**src/rtl/video_pkg.sv**
```systemverilog
// Shared constants for the HDMI test-pattern source: default 720p timing,
// pattern select codes and the colour-bar palette.
package video_pkg;

  localparam int CNT_W = 12;

  // Default 1280x720 timing.
  localparam int DEF_H_ACTIVE = 1280;
  localparam int DEF_H_FP     = 110;
  localparam int DEF_H_SYNC   = 40;
  localparam int DEF_H_BP     = 220;
  localparam int DEF_V_ACTIVE = 720;
  localparam int DEF_V_FP     = 5;
  localparam int DEF_V_SYNC   = 5;
  localparam int DEF_V_BP     = 20;
  localparam int DEF_BAR_STEP = 4;

  // Width of the moving bar, pixels.
  localparam int MOVBAR_W = 16;

  // Pattern select codes; 9..15 fall back to the colour bars.
  localparam logic [3:0] PAT_BLACK   = 4'd0;
  localparam logic [3:0] PAT_WHITE   = 4'd1;
  localparam logic [3:0] PAT_RED     = 4'd2;
  localparam logic [3:0] PAT_GREEN   = 4'd3;
  localparam logic [3:0] PAT_BLUE    = 4'd4;
  localparam logic [3:0] PAT_BARS    = 4'd5;
  localparam logic [3:0] PAT_GRAY    = 4'd6;
  localparam logic [3:0] PAT_CHECKER = 4'd7;
  localparam logic [3:0] PAT_MOVBAR  = 4'd8;

  localparam logic [23:0] RGB_BLACK = 24'h000000;
  localparam logic [23:0] RGB_WHITE = 24'hFFFFFF;

  // Colour bars left to right: white, yellow, cyan, green, magenta, red, blue, black.
  localparam logic [23:0] BAR_RGB [8] = '{
    24'hFFFFFF, 24'hFFFF00, 24'h00FFFF, 24'h00FF00,
    24'hFF00FF, 24'hFF0000, 24'h0000FF, 24'h000000
  };

endpackage

```
**src/rtl/video_timing_counter.sv**
```systemverilog
// Raster position counters for the pixel-clock domain, with their
// combinational next values and frame-boundary strobes.
module video_timing_counter
  import video_pkg::*;
#(
  parameter int H_TOTAL = 1650,
  parameter int V_TOTAL = 750
) (
  input  logic             clk_pixel,
  input  logic             rst_n,
  output logic [CNT_W-1:0] cnt_h,
  output logic [CNT_W-1:0] cnt_v,
  output logic [CNT_W-1:0] cnt_h_next,
  output logic [CNT_W-1:0] cnt_v_next,
  output logic             frame_start,
  output logic             frame_next
);

  localparam logic [CNT_W-1:0] H_LAST = CNT_W'(H_TOTAL - 1);
  localparam logic [CNT_W-1:0] V_LAST = CNT_W'(V_TOTAL - 1);

  // Next raster position: horizontal wraps every line, vertical steps on the wrap.
  always_comb begin
    // NOTE: every combinational output gets a default first so no latch is inferred.
    cnt_h_next = (cnt_h == H_LAST) ? '0 : cnt_h + 1'b1;
    cnt_v_next = cnt_v;
    if (cnt_h == H_LAST) begin
      cnt_v_next = (cnt_v == V_LAST) ? '0 : cnt_v + 1'b1;
    end
    frame_start = (cnt_h == '0) && (cnt_v == '0);
    frame_next  = (cnt_h_next == '0) && (cnt_v_next == '0);
  end

  // Position register; reset puts the raster at pixel (0,0).
  always_ff @(posedge clk_pixel or negedge rst_n) begin
    if (!rst_n) begin
      cnt_h <= '0;
      cnt_v <= '0;
    end else begin
      // NOTE: state registers use non-blocking assignments so all flops see pre-edge values.
      cnt_h <= cnt_h_next;
      cnt_v <= cnt_v_next;
    end
  end

endmodule

```
**src/rtl/video_pattern_gen.sv**
```systemverilog
// Video timing and test-pattern source: decodes the raster position into
// sync/enable and a selectable RGB pattern, registered once for the encoder.
module video_pattern_gen
  import video_pkg::*;
#(
  parameter int H_ACTIVE = DEF_H_ACTIVE,
  parameter int H_FP     = DEF_H_FP,
  parameter int H_SYNC   = DEF_H_SYNC,
  parameter int H_BP     = DEF_H_BP,
  parameter int V_ACTIVE = DEF_V_ACTIVE,
  parameter int V_FP     = DEF_V_FP,
  parameter int V_SYNC   = DEF_V_SYNC,
  parameter int V_BP     = DEF_V_BP,
  parameter bit HS_POL   = 1'b1,
  parameter bit VS_POL   = 1'b1,
  parameter int BAR_STEP = DEF_BAR_STEP
) (
  input  logic             clk_pixel,
  input  logic             rst_n,
  input  logic [3:0]       color,
  output logic [CNT_W-1:0] cnt_h_next,
  output logic [CNT_W-1:0] cnt_v_next,
  output logic [23:0]      rgb_next,
  output logic [23:0]      rgb,
  output logic             de,
  output logic             hsync,
  output logic             vsync,
  output logic             frame_start
);

  localparam int H_TOTAL = H_ACTIVE + H_FP + H_SYNC + H_BP;
  localparam int V_TOTAL = V_ACTIVE + V_FP + V_SYNC + V_BP;
  localparam int BAR_W   = H_ACTIVE / 8;

  localparam logic [CNT_W-1:0] HA_L     = CNT_W'(H_ACTIVE);
  localparam logic [CNT_W-1:0] VA_L     = CNT_W'(V_ACTIVE);
  localparam logic [CNT_W-1:0] HS_START = CNT_W'(H_ACTIVE + H_FP);
  localparam logic [CNT_W-1:0] HS_END   = CNT_W'(H_ACTIVE + H_FP + H_SYNC);
  localparam logic [CNT_W-1:0] VS_START = CNT_W'(V_ACTIVE + V_FP);
  localparam logic [CNT_W-1:0] VS_END   = CNT_W'(V_ACTIVE + V_FP + V_SYNC);

  logic [CNT_W-1:0] cnt_h;
  logic [CNT_W-1:0] cnt_v;
  logic             frame_start_cnt;
  logic             frame_next;

  logic [3:0]       pat_q;
  logic [CNT_W-1:0] bar_off;
  logic [CNT_W-1:0] bar_off_next;
  logic [CNT_W:0]   off_sum;
  logic [CNT_W:0]   mov_end;
  logic             in_bar;
  logic [2:0]       bar_idx;
  logic             de_next;
  logic             hs_next;
  logic             vs_next;

  video_timing_counter #(
    .H_TOTAL (H_TOTAL),
    .V_TOTAL (V_TOTAL)
  ) u_timing (
    .clk_pixel   (clk_pixel),
    .rst_n       (rst_n),
    .cnt_h       (cnt_h),
    .cnt_v       (cnt_v),
    .cnt_h_next  (cnt_h_next),
    .cnt_v_next  (cnt_v_next),
    .frame_start (frame_start_cnt),
    .frame_next  (frame_next)
  );

  // Moving-bar offset for the next frame, wrapped modulo the active width.
  always_comb begin
    off_sum      = {1'b0, bar_off} + (CNT_W+1)'(BAR_STEP);
    bar_off_next = off_sum[CNT_W-1:0];
    if (off_sum >= (CNT_W+1)'(H_ACTIVE)) begin
      bar_off_next = CNT_W'(off_sum - (CNT_W+1)'(H_ACTIVE));
    end
  end

  // Per-frame state: pattern select and bar offset both change only at the frame boundary.
  always_ff @(posedge clk_pixel or negedge rst_n) begin
    if (!rst_n) begin
      pat_q   <= PAT_BLACK;
      bar_off <= '0;
    end else if (frame_next) begin
      pat_q   <= color;
      bar_off <= bar_off_next;
    end
  end

  // Position decode: sync/enable windows and the pixel colour for the current position.
  always_comb begin
    de_next = (cnt_h < HA_L) && (cnt_v < VA_L);
    hs_next = ((cnt_h >= HS_START) && (cnt_h < HS_END)) ? HS_POL : !HS_POL;
    vs_next = ((cnt_v >= VS_START) && (cnt_v < VS_END)) ? VS_POL : !VS_POL;

    // Colour-bar index from constant edges; the lowest edge above cnt_h wins.
    bar_idx = 3'd7;
    for (int i = 7; i >= 1; i--) begin
      if (int'(cnt_h) < i * BAR_W) bar_idx = 3'(i - 1);
    end

    // Bar may extend past the active width; de clips it at the right edge.
    mov_end = {1'b0, bar_off} + (CNT_W+1)'(MOVBAR_W);
    in_bar  = (cnt_h >= bar_off) && ({1'b0, cnt_h} < mov_end);

    case (pat_q)
      PAT_BLACK:   rgb_next = RGB_BLACK;
      PAT_WHITE:   rgb_next = RGB_WHITE;
      PAT_RED:     rgb_next = 24'hFF0000;
      PAT_GREEN:   rgb_next = 24'h00FF00;
      PAT_BLUE:    rgb_next = 24'h0000FF;
      PAT_GRAY:    rgb_next = {3{cnt_h[7:0]}};
      PAT_CHECKER: rgb_next = (cnt_h[5] ^ cnt_v[5]) ? RGB_WHITE : RGB_BLACK;
      PAT_MOVBAR:  rgb_next = in_bar ? RGB_WHITE : RGB_BLACK;
      default:     rgb_next = BAR_RGB[bar_idx];
    endcase

    if (!de_next) rgb_next = RGB_BLACK;
  end

  // Output register: one stage, all video outputs aligned to the same position.
  always_ff @(posedge clk_pixel or negedge rst_n) begin
    if (!rst_n) begin
      rgb         <= '0;
      de          <= 1'b0;
      hsync       <= !HS_POL;
      vsync       <= !VS_POL;
      frame_start <= 1'b0;
    end else begin
      rgb         <= rgb_next;
      de          <= de_next;
      hsync       <= hs_next;
      vsync       <= vs_next;
      frame_start <= frame_start_cnt;
    end
  end

endmodule

```
**config.mk**
```make
export PLATFORM = ihp-sg13g2
export DESIGN_NAME = video_pattern_gen
export DESIGN_NICKNAME = d
export VERILOG_FILES = /design/src/rtl/video_pkg.sv /design/src/rtl/video_timing_counter.sv /design/src/rtl/video_pattern_gen.sv
export SDC_FILE = /design/constraint.sdc
export NUM_CORES = 1
export LEC_CHECK = 0
export BUFFER_PORTS_ARGS = -buffer_cell sg13g2_buf_2
export CAP_MARGIN = 20
export CORE_ASPECT_RATIO = 2
export CORE_MARGIN = 20
export CORE_UTILIZATION = 51
export DETAILED_ROUTE_END_ITERATION = 12
export GPL_TIMING_DRIVEN = 1
export PLACE_DENSITY = 0.78
export SYNTH_ARGS = -nofsm -noshare
export SYNTH_HDL_FRONTEND = slang
export SYNTH_HIERARCHICAL = 1
export SYNTH_SLANG_ARGS = --single-unit
```
**constraint.sdc**
```tcl
create_clock -name clk_pixel -period 1.8 [get_ports clk_pixel]
set_input_delay 0.18 -clock clk_pixel [delete_from_list [all_inputs] [get_ports clk_pixel]]
set_output_delay 0.18 -clock clk_pixel [all_outputs]
set_load 0.02 [all_outputs]
```
Yosys cells after proc, flatten, opt, wreduce, memory -nomap -nowiden
Memory sizes are Yosys's and may differ from the RTL's.
Index checks and enable logic that the tools add are counted.
W data, S select, Z words.
{ "word_totals": {"register_bits": 68, "rom_bits": 192, "output_inout_bits": 76, "n_memories": 1} }
{ "op_classes": {"add_sub_neg": 5, "magnitude_cmp": 17, "eq_ne": 9, "muxes": 19, "bitwise_logic": 2, "reduce_logical": 11} }
{ "mem_list": {"columns": ["memory", "depth", "width", "rd", "rd_clocked_by_memory_dff", "wr", "line_no", "text"], "rows": [
  ["(name not given)", 8, 24, 1, 0, 0, "video_pattern_gen.sv:117", "default: rgb_next = BAR_RGB[bar_idx];"]
]} }
{ "ops": {"columns": ["cell", "n"], "rows": [
  ["$pmux W24 S8", 1],
  ["$mux W24", 5],
  ["$lt A12 B10 Y1 const B", 5],
  ["$logic_not A12 Y1", 4],
  ["$mux W12", 4],
  ["$lt A12 B11 Y1 const B", 3],
  ["$add A12 B1 Y12 const B", 2],
  ["$lt A12 B9 Y1 const B", 2],
  ["$mux W3", 6],
  ["$add A12 B3 Y13 const B", 1],
  ["$add A12 B5 Y13 const B", 1],
  ["$ge A13 B11 Y1 const B", 1],
  ["$lt A12 B13 Y1", 1],
  ["$eq A12 B10 Y1 const B", 1],
  ["$eq A12 B11 Y1 const B", 1],
  ["$eq A4 B3 Y1 const B", 3],
  ["$ge A12 B10 Y1 const B", 1],
  ["$ge A12 B11 Y1 const B", 1],
  ["$ge A12 B12 Y1", 1],
  ["$lt A12 B8 Y1 const B", 1],
  ["$sub A12 B11 Y12 const B", 1],
  ["$eq A4 B2 Y1 const B", 2],
  ["$logic_and A1 B1 Y1", 6],
  ["$eq A4 B1 Y1 const B", 1],
  ["6 further kinds", 8]
]} }

Longest topological paths before layout
Gate-level depths: netlist of the first run.
{ "depth": {"depth_word": 14, "depth_mapped": 13} }

Hierarchy
Netlist of the first run, hierarchy kept.
{ "modules_own_cells": {"columns": ["mod", "n_inst", "cells_each", "area_per_inst_um2", "seq_area_each_um2"], "rows": [
  ["video_pattern_gen", 1, 317, 4778.9, 2057.5],
  ["video_timing_counter", 1, 147, 2458.5, 1175.7]
]} }

Least setup slack after synthesis of the first run
No wires, ideal clock.
{ "synth_path": {"path_type": "register to register", "start": "reg u_timing.cnt_h[3]", "end": "reg pat_q[1]", "setup_time_ns": 0.122, "t_arrival_ns": 1.963, "slack_ns": -0.285, "stages_incl_launch_ff": 10, "path_buffers": 2, "period_less_slack_ns": 2.085, "path_cell_list": "dfrbpq_1 or4_1 nor4_2 nand2b_1 o21ai_1 or4_1 nor4_1 buf_1 buf_1 mux2_1"} }
{ "synth_between": {"elab_chain_cells": 4, "word_cells_on_any_way": 7, "cone_classes": "add/sub: 1; eq/ne: 1; mux: 2; reduce/logical: 3"} }
{ "synth_rtl": {"columns": ["element", "line_no", "text"], "rows": [
  ["start: declaration", "video_timing_counter.sv:11", "output logic [CNT_W-1:0] cnt_h,"],
  ["start signal: assignment", "video_timing_counter.sv:41", "cnt_h <= cnt_h_next;"],
  ["$eq A12 B11 Y1", "video_timing_counter.sv:27", "if (cnt_h == H_LAST) begin"],
  ["$mux W12", "video_timing_counter.sv:27", null],
  ["via cnt_v_next[1]", "video_pattern_gen.sv:22", "output logic [CNT_W-1:0] cnt_v_next,"],
  ["$logic_not A12 Y1", "video_timing_counter.sv:31", "frame_next = (cnt_h_next == '0) && (cnt_v_next == '0);"],
  ["$logic_and A1 B1 Y1", "video_timing_counter.sv:31", null],
  ["via frame_next", "video_pattern_gen.sv:45", "logic frame_next;"],
  ["end signal: assignment", "video_pattern_gen.sv:87", "pat_q <= color;"],
  ["end: declaration", "video_pattern_gen.sv:47", "logic [3:0] pat_q;"]
]} }
The timed path passes the listed nets, and every way through them passes these cells.
A chain may end at the register's enable or synchronous reset.

Worst setup path in the final report of the first run
{ "layout_path": {"start": "reg bar_off[5]", "end": "out rgb_next[4]"} }
{ "layout_between": {"elab_chain_cells": 6, "word_cells_on_any_way": 7, "cone_classes": "add/sub: 1; order compare: 2; mux: 3; reduce/logical: 1"} }
{ "layout_rtl": {"columns": ["element", "line_no", "text"], "rows": [
  ["start: declaration", "video_pattern_gen.sv:48", "logic [CNT_W-1:0] bar_off;"],
  ["start signal: assignment", "video_pattern_gen.sv:88", "bar_off <= bar_off_next;"],
  ["$add A12 B5 Y13", "video_pattern_gen.sv:105", "mov_end = {1'b0, bar_off} + (CNT_W+1)'(MOVBAR_W);"],
  ["$lt A12 B13 Y1", "video_pattern_gen.sv:106", "in_bar = (cnt_h >= bar_off) && ({1'b0, cnt_h} < mov_end);"],
  ["$logic_and A1 B1 Y1 (*)", "video_pattern_gen.sv:106", null],
  ["$mux W24 (*)", "video_pattern_gen.sv:116", "PAT_MOVBAR: rgb_next = in_bar ? RGB_WHITE : RGB_BLACK;"],
  ["$pmux W24 S8 (*)", "video_pattern_gen.sv:108", "case (pat_q)"],
  ["$mux W24 (*)", "video_pattern_gen.sv:120", "if (!de_next) rgb_next = RGB_BLACK;"],
  ["end: declaration", "video_pattern_gen.sv:23", "output logic [23:0] rgb_next,"]
]} }
Mark *: on every way between the ends. The rest lies on a longest branch, timed or not.

==> metrics, run 1 <==
outcome=finished with violations; failing checks=fanout limit, setup timing; Via Count=just under 5,000; largest net degree at the start of global routing=17; Setup crit end=rgb_next[4]; RSZ-0062 raised after global routing=true; top routing layer used=Metal5; relative slew slack=0.8263; worst reg2reg endpoint=bar_off[5]; Worst Hold Launch=color[3]; net count after synthesis=470; Worst Path Max Fanout=8; TritonCTS clock tree=built; slowest cell on the critical path=dfrbpq_2; Max IR drop VDD=0.003564 V; R2R Setup Slk=-0.18 ns; Site Rows=43; Final Hold Vio Count=0; FF-to-FF path depth=10; total of max-cap violations=0; WL Metal4=3555 um; Yosys cell types=34; Largest stage delay, worst path=0.22 ns; top cells by area, synth=dfrbpq_1, o21ai_1, a21oi_1, xnor2_1, nand2_1; minimum clock period=2.027 ns; YS warnings=4; num tapcells=0; power density over the cells=around 360 mW/mm^2; most instantiated cells after synthesis=dfrbpq_1, o21ai_1, a21oi_1; CTS buffer count=17; worst slew pin tran=0.4356 ns; Most Frequent Cell on Critical Path=buf_8; Final Cell Area=about 0.011 sq mm; Final setup viols=47; Pleak=294.9 nW; Final period util=1.126; H-tree Lvls=4; Antenna Cells=0; Antenna Nets Post-Route=0; net switching power=594.2 uW; largest family of logic cells by synthesized area=simple AND/OR/NAND/NOR gates; Die ar.=approximately 0.026 sq mm; Seq/Total Area, Yosys=0.4467; post-synthesis xor/xnor area fraction=0.06819; post-synthesis register bit count=66; Synth Flop Type=dfrbpq_1; CTS sink cnt=66; filler instances=between 400 and 500; fin worst setup slack=-0.2271 ns; initial DRC count=605; kind of critical path=reg2out; Area Growth Syn to Fin=48.86%; crit-path cells=buf_2, nand3_1, mux2_1, nand4_1, inv_1, a221oi_1, nor4_2, buf_8, a21o_1, buf_8; drt via density=6.906; nets@finish=a little over 700; WL/cell=approximately 32 um; top achievable clock speed=0.4933 GHz; clk root buf=buf_8; Hold Slack=0.04914 ns; clock skew=0.009157 ns; Post-Syn Area=0.007238 sq mm; post-synthesis compound-gate area fraction=0.1599; count leader, synth=dfrbpq_1; Initial Util=0.5301; Worst-Skew Late Latency=0.30 ns; post-synth top area share=0.4467; startpoint types=flop; Final Max Tran Viols=0; Metal2 wire length=11,950 um; total power=3.844 mW; critical path arrival=1.85 ns; Synth area leader=dfrbpq_1; # port buffers=81; GRT overflow=0; setup TNS=-7.090 ns; Simple-Gate Fraction of Synth Area=0.2434; clock buffer depth=2; area of the core=0.01365 sq mm; RePlAce Congestion=between 0.5 and 0.6; Area after DPL=between 0.008 and 0.009 sq mm; fraction of layout cells with a size suffix above 1=0.3058; Critical Path RT=1.62 ns; GRT Total Usage=0.1055; hold buffers post-CTS=0; Clock power frac=0.500; clock transition at the registers of the reported paths=0.03 ns; critical path endpoint category=output pin; Die Y=208.5 um; worst r2r src=u_timing/cnt_h[3]; Post-Syn Area per Cell=15.60 sq um; synthesized netlist cell count=between 400 and 500; kind of path behind the tightest hold check=in2reg; Sw Ratio=0.1546; Combinational Power Share=0.008; first-pass GRT wire length=~30,000 um; DP Wirelength=roughly 13,000 um; post-synthesis mux area share=0.02006; io pins=82; internal cell power=around 3.2 mW; routed wire length=23,150 um; initial antenna violation count=0; vias in the first global route=4,096; worst setup path startpoint=bar_off[5]; max-fanout violation count=1; # DRC=0; DRT Pass-1 Iters=5; sequential share of power=0.492; Metal3 Wirelength=about 7600 um; die width=124.2 um
-- power groups by stage --
stage	combinational [mW]	clock, mW	sequential [mW]
2_1_floorplan	0.0000515	0	1.91
3_3_place_gp	0.0277	0	1.90
3_5_place_dp	0.0287	0	1.90
4_1_cts	0.0289	1.91	1.89
5_1_grt	0.0330	2.00	1.89
6_report	0.0299	1.92	1.89
-- flip-flops by register name, summed over array words and instances (netlist names), 4 cells and up --
signal          cells
rgb                24
u_timing/cnt_h     12
pat_q               4
u_timing/cnt_v     12
bar_off            10
-- routing by layer --
layer | vias up | track usage
Metal1 | 2172 | -
Metal2 | 2275 | 0.3222
Metal3 | 466 | 0.1155
Metal4 | 11 | 0.01683
Metal5 | - | 0
-- layout by cell type (no fill, tap or decap), types with 2 or more instances in the layout --
cell type    n
o21ai_1     45
nand2b_1    22
nor2_1      27
mux2_1       8
dfrbpq_1    54
a221oi_1    10
nand2_2      5
nor2_2       7
nand2_1     30
inv_2        2
and2_1       6
or4_1        2
nor4_2       4
nor3_2       5
nor4_1       7
or2_1        5
inv_1       34
nand4_1     15
and2_2       2
a21oi_2     16
nor3_1      12
nor2b_2      2
nor2b_1      9
a22oi_1      5
buf_16      18
buf_2       86
buf_4        5
nand3_1     20
buf_8       49
dfrbpq_2    12
and4_1       2
a21oi_1     25
a21o_1      14
xnor2_1     23
or2_2        2
and4_2       2
nand3b_1     2
xor2_1      11
buf_1      105
-- worst min-delay path by stage --
stage | end | cells after the start | slack (ns)
after global routing | pat_q[0] | 3 | 0.04
after floorplan | bar_off[10] | 0 | 0.28
after CTS | pat_q[3] | 3 | 0.02
after detailed placement | bar_off[5] | 1 | 0.33
after global placement | bar_off[5] | 1 | 0.31
final | pat_q[3] | 3 | 0.05
-- stage by stage --
stage / utilization / std cells / worst slack [ns]
2_1_floorplan: - / 464 / -0.1053
3_3_place_gp: 0.6130 / 610 / 0.02658
3_5_place_dp: 0.6130 / 610 / -0.06641
4_1_cts: 0.7510 / 683 / -0.1213
5_1_grt: 0.7891 / 713 / -0.3111
6_report: 0.7891 / 713 / -0.2271
-- layout make-up --
type,instances,area [sq um],area share
repair buffers,246,2838,0.2634
flip-flops and latches,66,3255,0.3021
multi-input cells,348,3732,0.3464
clock inverters,14,76.20,0.007073
clock buffers,17,749.3,0.06955
inverters,22,123.4,0.01145
-- critical path: cells and delay by family (launching register included) --
family / cells / cell delay [ns]
flops: 1 / 0.22
mux: 1 / 0.20
simple gates: 3 / 0.48
buf+inv: 4 / 0.42
compound gates: 2 / 0.23
-- cell families (layout without fill, tap and decap cells) --
| group | count (synthesis) | count (layout) |
|---|---|---|
| and+or+nand+nor | 191 | 191 |
| DFF | 66 | 66 |
| buffers and inverters | 50 | 299 |
| muxes | 8 | 8 |
| AOI/OAI and AO/OA | 115 | 115 |
| xor gates and xnor gates | 34 | 34 |
-- what timing repair did --
action / CTS / global route
resized for setup: 111 / 44
setup buffers: 44 / 32
endpoints found under the setup margin: 42 / 49
pin swaps: 30 / 38
hold endpoints to repair: 0 / 0
Power figures use the tool's default switching activity.
==> inputs of run 2 (changes only) <==
Settings changed: CORE_ASPECT_RATIO 2 to unset, CORE_UTILIZATION 51 to 52, CTS_BUF_LIST set to sg13g2_buf_8, PLACE_DENSITY 0.78 to 0.76.
Clock period 1.8 ns to 2.29 ns, I/O delays scaled along.
==> run 2 against run 1 <==
  * The run ends with fanout limit unresolved
  * Utilization decreased by 15 points
  * Global-route usage decreased by 2.3 points
  * Cell area decreased by 21%
  * Largest power group is now registers
  * Sequential cell count unchanged
  * Register-to-register slack improved by 0.39 ns
  * Sequential power decreased by 22%
  * Total power decreased by 38%
  * Routed wire length decreased by 34%
  * Die area decreased by 3.6%
  * Critical path type unchanged
==> metrics, run 2 (synthesized netlist as in run 1, its figures left out) <==
Worst Hold Launch=color[0]; critical path endpoint category=output pin; first-pass GRT wire length=23,670 um (-20%); power density over the cells=280.5 mW/mm^2 (-21%); top achievable clock speed=0.4754 GHz; worst hold path cell count=3 (unchanged); max reg flops=24 (unchanged); io pins=82 (unchanged); Seq. cell area=0.003233 sq mm (-0.67%); clock buffer depth=2 (unchanged); RePlAce Congestion=0.4919 (-8.2%); worst setup path startpoint=u_timing/cnt_h[3]; Via Count=3,855 (-22%); failing checks=fanout limit; hold path endpoint=pat_q[0]; GRT Total Usage=0.08289 (-0.02265); Antenna Nets Post-Route=0 (unchanged); vias in the first global route=3,737 (-8.8%); TritonCTS clock tree=built; minimum clock period=2.103 ns; commonest non-fill, non-tap cell in the layout=buf_2; largest net degree at the start of global routing=17 (unchanged); # port buffers=81 (unchanged); WL/cell=25.38 um (-22%); initial antenna violation count=0 (unchanged); net switching power=355.2 uW (-40%); R2R Setup Slk=0.21 ns (+0.39 ns); clock skew=0.01065 ns (+0.001495 ns); total power=2.401 mW (-38%); Pleak=344.5 nW (+17%); Max IR drop VDD=0.004109 V (+15%); fin worst setup slack=0.1866 ns (+0.4137 ns); filler instances=689 (+41%); num tapcells=0 (unchanged); DRT Pass-1 Iters=5 (unchanged); Initial Util=0.5427 (+0.01262); Clock power frac=0.373 (-0.127); CTS buffer count=17 (unchanged); final core utilization=0.6419 (-0.1472); Combinational Power Share=0.009 (about the same); # DRC=0 (unchanged); Final setup viols=0 (-100%); setup TNS=0 ns (+7.090 ns); Antenna Cells=0 (unchanged); total of max-cap violations=0 (unchanged); FF-to-FF path depth=11 (+1); drt via density=6.414 (-7.1%); Worst-Skew Late Latency=0.23 ns (-0.07 ns); hold buffers post-CTS=0 (unchanged); Area Growth Syn to Fin=18.28%; area of the core=0.01334 sq mm (-2.3%); RSZ-0062 raised after global routing=false; Sw Ratio=0.1479 (-0.006661); Die Y=158.0 um (-24%); nets@finish=595 (-16%); routed wire length=15,250 um (-34%); kind of path behind the tightest hold check=in2reg; worst slew pin tran=0.4400 ns (+0.004396 ns); die width=158.0 um (+27%); GRT overflow=0 (unchanged); sequential share of power=0.618 (+0.126); Largest regs=rgb x24, u_timing/cnt_h x12, u_timing/cnt_v x12; Metal2 wire length=7557 um (-37%); Site Rows=30 (-30%); fraction of layout cells with a size suffix above 1=0.1897 (-0.1161); clock transition at the registers of the reported paths=0.03 ns (about the same); H-tree Lvls=4 (unchanged); largest register by flop count=rgb; WL Metal4=564 um (-84%); top routing layer used=Metal4; Worst Path Max Fanout=5 (-3); startpoint types=flop; Hold Slack=0.1624 ns (+0.1132 ns); worst r2r src=u_timing/cnt_h[3]; clk root buf=buf_8; Setup Slack @ Placement=0.1619 ns (+0.2284 ns); critical path arrival=1.87 ns (+0.02 ns); Final Max Tran Viols=0 (unchanged); Critical Path RT=2.06 ns (+0.44 ns); worst reg2reg endpoint=bar_off[3]; CTS sink cnt=66 (unchanged); relative slew slack=0.8245 (-0.001753); internal cell power=2.046 mW (-37%); initial DRC count=282 (-53%); outcome=finished with violations; Final Hold Vio Count=0 (unchanged); DP Wirelength=11,840 um (-12%); Multi-input gate area=0.003569 sq mm (-4.4%); Final period util=0.9185; kind of critical path=reg2out; commonest non-fill, non-tap cells in the layout=buf_2, dfrbpq_1, buf_1; Metal3 Wirelength=7130 um (-6.0%); max-fanout violation count=1 (unchanged); Die ar.=0.02496 sq mm (-3.6%)
[run 2: changes by cell type in the layout (fill, tap and decap cells not counted), sizes merged]
cell	before	now
buf	263	151
[run 2: worst max path at each step]
stage,end
4_1_cts,rgb_next[21]
3_3_place_gp,bar_off[3]
5_1_grt,cnt_v_next[7]
2_1_floorplan,pat_q[1]
6_report,cnt_v_next[7]
3_5_place_dp,bar_off[8]
[run 2: timing repair]
action                                  in CTS  in global routing
hold endpoints to repair                     0                  0
setup buffers                                0                  3
endpoints found under the setup margin       0                 23
gates resized for setup                      0                  1
[run 2: per-stage QoR]
| stage | cells | area [sq um] |
|---|---|---|
| final | 601 | 8560 |
| after detailed placement | 567 | 8034 |
| after CTS | 598 | 8511 |
| after global placement | 567 | 8034 |
| after floorplan | 464 | 7238 |
| after global routing | 601 | 8560 |
[run 2: per-layer routing]
layer | vias to the layer above | global-route usage
Metal4 | 0 | 0
Metal1 | 1940 | -
Metal5 | - | 0
Metal3 | 115 | 0.1348
Metal2 | 1800 | 0.2045
[run 2: area by class of cell]
cell class | count | area share
clock buffer | 17 | 0.04684
clock inverter | 14 | 0.008902
inverter | 22 | 0.01399
multi-input combinational | 348 | 0.4169
sequential | 66 | 0.3777
timing repair buffer | 134 | 0.1357
[run 2: worst max-delay path, stage by stage, from the launching register on]
cell and delay, ns:
dfrbpq_1 0.21, or4_1 0.29, nor4_2 0.27, buf_1 0.20, nand4_1 0.18, buf_1 0.15
nor3_2 0.09, xnor2_1 0.07, nor2_1 0.08, buf_2 0.12
[run 2: power groups by stage]
stage | logic [mW] | registers, mW | clock network, mW
detailed placement | 0.0213 | 1.50 | 0
global placement | 0.0207 | 1.50 | 0
finish | 0.0209 | 1.48 | 0.896
global route | 0.0233 | 1.48 | 0.959
floorplan | 0.0000512 | 1.50 | 0
CTS | 0.0214 | 1.48 | 0.909
